===== src/rtl/regfile_pkg.sv =====
// Shared constants and helpers for the multi-port integer register file.
// Port-priority resolution lives here so bypass and scoreboard agree on it.
package regfile_pkg;

    localparam int XLEN_DEF  = 32;
    localparam int NREGS_DEF = 32;

    localparam int REG_ZERO = 0;
    localparam int REG_RA   = 1;
    localparam int REG_SP   = 2;
    localparam int REG_A0   = 10;

    // Upper bound on write ports; hit vectors are zero-padded to this width.
    localparam int MAX_PORTS = 8;

    // Index of the highest set bit in a port-hit vector, or -1 if none is set.
    function automatic int highestPort(input logic [MAX_PORTS-1:0] hits);
        int sel;
        sel = -1;
        for (int p = 0; p < MAX_PORTS; p++) begin
            if (hits[p]) begin
                sel = p;
            end
        end
        return sel;
    endfunction

endpackage


===== src/rtl/regfile_scoreboard.sv =====
// Pending-write scoreboard: one busy bit per register, set on issue and
// cleared on writeback, with a new issue taking precedence over a retiring write.
module regfile_scoreboard
    import regfile_pkg::*;
#(
    parameter  int NREGS = NREGS_DEF,
    parameter  int NWR   = 2,
    localparam int AW    = $clog2(NREGS)
) (
    input  logic              clk,
    input  logic              rst,
    input  logic [NWR-1:0]    wr_en,
    input  logic [NWR*AW-1:0] wr_addr,
    input  logic              iss_en,
    input  logic [AW-1:0]     iss_rd,
    output logic [NREGS-1:0]  busy_vec
);

    logic [NREGS-1:0] busy_q;
    logic [NREGS-1:0] busy_d;

    always_comb begin
        logic [MAX_PORTS-1:0] hits;
        busy_d = busy_q;
        hits   = '0;
        for (int r = 1; r < NREGS; r++) begin
            hits = '0;
            for (int w = 0; w < NWR; w++) begin
                hits[w] = wr_en[w] && (wr_addr[w*AW +: AW] == AW'(r));
            end
            if (highestPort(hits) >= 0) begin
                busy_d[r] = 1'b0;
            end
            if (iss_en && (iss_rd == AW'(r))) begin
                busy_d[r] = 1'b1;
            end
        end
        busy_d[REG_ZERO] = 1'b0;
    end

    always_ff @(posedge clk or posedge rst) begin
        if (rst) begin
            busy_q <= '0;
        end else begin
            busy_q <= busy_d;
        end
    end

    assign busy_vec = busy_q;

endmodule


===== src/rtl/regfile_mp.sv =====
// Multi-port integer register file with write-first bypass on every read port,
// hard-wired x0, a pending-write scoreboard and a registered debug tap.
module regfile_mp
    import regfile_pkg::*;
#(
    parameter  int XLEN    = XLEN_DEF,
    parameter  int NREGS   = NREGS_DEF,
    parameter  int NRD     = 2,
    parameter  int NWR     = 2,
    parameter  int DBG_REG = REG_A0,
    localparam int AW      = $clog2(NREGS)
) (
    input  logic                clk,
    input  logic                rst,
    input  logic [NRD*AW-1:0]   rs_addr,
    output logic [NRD*XLEN-1:0] rs_data,
    output logic [NRD-1:0]      rs_busy,
    input  logic [NWR-1:0]      wr_en,
    input  logic [NWR*AW-1:0]   wr_addr,
    input  logic [NWR*XLEN-1:0] wr_data,
    input  logic                iss_en,
    input  logic [AW-1:0]       iss_rd,
    output logic [NREGS-1:0]    busy_vec,
    output logic [XLEN-1:0]     dbg_q
);

    logic [XLEN-1:0] regs_q [NREGS];
    logic [XLEN-1:0] regs_d [NREGS];

    // Ascending port order lets the highest-index writer land last and win.
    always_comb begin
        regs_d = regs_q;
        for (int w = 0; w < NWR; w++) begin
            if (wr_en[w] && (wr_addr[w*AW +: AW] != AW'(REG_ZERO))) begin
                regs_d[wr_addr[w*AW +: AW]] = wr_data[w*XLEN +: XLEN];
            end
        end
    end

    always_ff @(posedge clk or posedge rst) begin
        if (rst) begin
            for (int r = 0; r < NREGS; r++) begin
                regs_q[r] <= '0;
            end
        end else begin
            regs_q <= regs_d;
        end
    end

    regfile_scoreboard #(
        .NREGS (NREGS),
        .NWR   (NWR)
    ) u_scoreboard (
        .clk      (clk),
        .rst      (rst),
        .wr_en    (wr_en),
        .wr_addr  (wr_addr),
        .iss_en   (iss_en),
        .iss_rd   (iss_rd),
        .busy_vec (busy_vec)
    );

    for (genvar i = 0; i < NRD; i++) begin : g_rd
        logic [AW-1:0]        addr;
        logic [MAX_PORTS-1:0] hits;
        int                   hp;
        logic [XLEN-1:0]      data;

        always_comb begin
            addr = rs_addr[i*AW +: AW];
            hits = '0;
            for (int w = 0; w < NWR; w++) begin
                hits[w] = wr_en[w] && (wr_addr[w*AW +: AW] == addr);
            end
            hp   = highestPort(hits);
            data = regs_q[addr];
            for (int w = 0; w < NWR; w++) begin
                if (hp == w) begin
                    data = wr_data[w*XLEN +: XLEN];
                end
            end
            if (rst || (addr == AW'(REG_ZERO))) begin
                data = '0;
            end
        end

        // A same-cycle writeback satisfies the consumer through the bypass.
        assign rs_data[i*XLEN +: XLEN] = data;
        assign rs_busy[i] = !rst && busy_vec[addr] && (hp < 0);
    end

    assign dbg_q = regs_q[DBG_REG];

endmodule


===== config.mk =====
export PLATFORM = asap7
export DESIGN_NAME = regfile_mp
export DESIGN_NICKNAME = d
export VERILOG_FILES = /design/src/rtl/regfile_pkg.sv /design/src/rtl/regfile_scoreboard.sv /design/src/rtl/regfile_mp.sv
export SDC_FILE = /design/constraint.sdc
export NUM_CORES = 2
export LEC_CHECK = 0
export BUFFER_PORTS_ARGS = -buffer_cell BUFx2_ASAP7_75t_R
export CORE_AREA = 3 3 51.1 51.3
export CORNER = TC
export CTS_CLUSTER_SIZE = 14
export DETAILED_ROUTE_END_ITERATION = 7
export DIE_AREA = 0 0 54.1 54.3
export PLACE_DENSITY_LB_ADDON = 0.2
export REMOVE_ABC_BUFFERS = 1
export SLEW_MARGIN = 20
export SYNTH_ARGS = -nofsm -noshare
export SYNTH_HDL_FRONTEND = slang
export SYNTH_SLANG_ARGS = --single-unit

===== constraint.sdc =====
# times in ps, capacitances in fF
create_clock -name clk -period 11530 [get_ports clk]
set_input_delay 2306 -clock clk [delete_from_list [all_inputs] [get_ports clk]]
set_output_delay 2306 -clock clk [all_outputs]
set_load 5 [all_outputs]

==> flow_summary.json <==
{
  "ys_seq_elements": 1023,
  "drtPass1Iterations": 7,
  "cp.required_ps": 9224,
  "num_vias": 103000,
  "nNetsFinal": 9287,
  "yosysWarnings": 1,
  "pin_count": 224,
  "cts_hold_buf": 0,
  "n_antenna_cell": 0,
  "ys_seq_area_share_pct": 33.8,
  "drc": 0,
  "postSynthAreaPerCell_um2": 0.130,
  "cp-start-kind": "input port",
  "drt_iter0_drc": 5269,
  "clock_path_buffers": 3,
  "wl_per_cell_um": 4.62,
  "netSwitchingPower_uw": 147,
  "setup_tns_ps": 0,
  "status": "finished, final reports clean",
  "hold_viol_final": 0,
  "syn_area_um2": 1150,
  "fin_skew_ps": 0,
  "dp_hpwl_um": 25400,
  "syn_inst": 8816,
  "ant_nets": 0,
  "area_growth_pct": 4.13,
  "comb_power_share_pct": 37.3,
  "cts.sinks": 1023,
  "final_util_pct": 51.7,
  "clock-root-buffer": "BUFx16f",
  "initial_core_util_pct": 49.7,
  "rsz0062_at_grt": "false",
  "gp_congestion": 0.621,
  "postCtsSetupBuffers": 0,
  "cts-resized-gates": 0,
  "p_seq_share_pct": 37.1,
  "power_leakage_nw": 793,
  "max_freq_ghz": 0.190,
  "crit_type": "input port to output port",
  "cp.arrival_ps": 2962,
  "period_share_pct": 45.7,
  "die_area_um2": 2940,
  "cts_tree": "done",
  "postRouteWirelength_um": 44600,
  "final_cell_mix": "OA21x2 (1061), NOR2x1 (1043), DFFASRHQNx1 (1023), TIEHIx1 (1023), AO221x1 (958)",
  "place_area_um2": 1150,
  "drive_above_1_share_pct": 29.3,
  "clk_latency_ps": 105,
  "netSwitchingFraction_pct": 32.5,
  "power_density_nw_per_um2": 379,
  "coreArea_um2": 2310,
  "period_needed_ps": 5268,
  "dieHeight_um": 54.3,
  "drv_slew": 0,
  "end_kind": "output port",
  "p_clk_share_pct": 25.5,
  "fin_total_pwr_uw": 453,
  "layout_commonest_cell": "OA21x2",
  "h-tree-depth": 3,
  "setup_viol": 0,
  "fp.dieW_um": 54.1,
  "rows": 178,
  "via_per_inst": 10.7,
  "overflow": 0,
  "hp-class": "flop to flop",
  "ys_types": 40,
  "grt_pass1_wl_um": 60200,
  "p_int_uw": 305,
  "grt_max_degree": 133,
  "numCtsBuffers": 83,
  "drv_cap": 0,
  "cts.clk_slew.worst_paths_ps": 13,
  "tightest_slew_ps": 305,
  "grt_use_total_pct": 17.2,
  "relSlewSlack_pct": 4.82,
  "port_buffers": 222,
  "vdd_ir_drop_max_uv": 185,
  "final_area_um2": 1190,
  "grt_pass1_vias": 83700,
  "hold_ws_ps": 79.9,
  "worstPathMaxFanout": 79
}
==> through the flow <==
| step | setup WS [ps] | std cells |
|---|---|---|
| after CTS | 6312 | 9626 |
| after global placement | 6313 | 9533 |
| after detailed placement | 6314 | 9536 |
| after global routing | 6284 | 9644 |
| final | 6262 | 9644 |
| after floorplan | 3171 | 8665 |
==> state kept, by name, summed over array words and instances, names as in the netlist <==
signal	count
dbg_q	32
u_scoreboard.busy_vec	31
regs_q	960
==> layout make-up <==
cell class | count | area (um2)
Multi-Input combinational cell | 6075 | 642
Fill cell | 11900 | 1120
Clock inverter | 2 | 0.496
Tap cell | 446 | 13.0
Clock buffer | 88 | 37.1
Sequential cell | 1023 | 388
Inverter | 543 | 24.0
Timing Repair Buffer | 443 | 45.2
Tie cell | 1024 | 44.8
==> synth_stat cells <==
| library cell | n | share of area, % |
|---|---|---|
| NOR2x2 | 2 | 0.025 |
| AO32x1 | 90 | 0.91 |
| NOR3x1 | 2 | 0.028 |
| XOR2x2 | 1 | 0.014 |
| AND3x2 | 1 | 0.0089 |
| NOR2x1 | 1043 | 8.0 |
| AO33x2 | 55 | 0.70 |
| AND5x1 | 1 | 0.010 |
| AO21x1 | 394 | 3.0 |
| OAI21x1 | 2 | 0.020 |
| OA211x2 | 671 | 6.8 |
| BUFx3 | 133 | 1.0 |
| BUFx6f | 24 | 0.30 |
| AOI22x1 | 124 | 1.6 |
| INVx3 | 2 | 0.013 |
| INVx2 | 2 | 0.010 |
| AND3x1 | 134 | 1.0 |
| OR3x1 | 299 | 2.3 |
| AO22x1 | 69 | 0.79 |
| OA222x2 | 4 | 0.061 |
| TIEHIx1 | 1 | 0.0038 |
| OA21x2 | 1061 | 9.4 |
| AND4x1 | 15 | 0.13 |
| AOI221x1 | 3 | 0.053 |
| BUFx12f | 14 | 0.32 |
| NAND2x1 | 712 | 5.4 |
| XNOR2x1 | 1 | 0.015 |
| AND2x2 | 337 | 2.6 |
| XNOR2x2 | 15 | 0.21 |
| OR4x1 | 70 | 0.62 |
| AO22x2 | 1 | 0.013 |
| DFFASRHQNx1 | 1023 | 34 |
| TIELOx1 | 1 | 0.0038 |
| BUFx2 | 970 | 6.2 |
| AOI21x1 | 2 | 0.020 |
| INVx1 | 539 | 2.1 |
| AO221x1 | 958 | 12 |
| OA31x2 | 2 | 0.038 |
| BUFx4f | 32 | 0.33 |
| OR2x2 | 6 | 0.046 |
==> worst max-delay path: stages <==
cell and delay (ps):
BUFx8 28, BUFx3 73, BUFx6f 49, OA21x2 127
INVx1 31, NOR3x1 19, BUFx3 46, AO32x1 63
BUFx2 35
==> metal layers <==
metal / vias up / routed length, um / track usage [%]
M1: 31700 / - / -
M2: 55700 / 11700 / 36.2
M3: 14100 / 20800 / 34.4
M4: 1666 / 10000 / 9.23
M5: 54 / 1970 / 4.04
M6: 8 / 65 / 0.110
M7: - / 21 / 0.0709
==> worst paths after layout <==
kind,startpoint,depth (start not counted),slack [ps],end
max,rs_addr[6],9,6262,rs_data[53]
min,u_scoreboard.busy_vec[21]$_DFFE_PP0P_,2,80,u_scoreboard.busy_vec[21]$_DFFE_PP0P_
max reg2reg,dbg_q[31]$_DFF_PP0_,3,11363,dbg_q[31]$_DFF_PP0_
min reg2reg,u_scoreboard.busy_vec[21]$_DFFE_PP0P_,2,80,u_scoreboard.busy_vec[21]$_DFFE_PP0P_
max in group asynchronous,rst,7,8752,regs_q[849]$_DFF_PP0_
min in group asynchronous,rst,2,2220,regs_q[250]$_DFF_PP0_
==> cells by family after synthesis <==
kind of cell | Yosys count | share of synthesized area [%]
AO/OA/AOI/OAI | 3436 | 35.6
flip-flops | 1023 | 33.8
other | 2 | 0.00762
XOR/XNOR | 17 | 0.239
buffers and inverters | 1716 | 10.2
AND/OR/NAND/NOR | 2622 | 20.1
==> power by group through the flow <==
stage / sequential (mW) / combinational [mW] / clock (mW)
2_1_floorplan: 0.172 / 0.136 / 0
5_1_grt: 0.170 / 0.175 / 0.118
6_report: 0.168 / 0.169 / 0.116
3_3_place_gp: 0.169 / 0.163 / 0
3_5_place_dp: 0.169 / 0.165 / 0
4_1_cts: 0.168 / 0.166 / 0.115
Power figures use the tool's default switching activity.
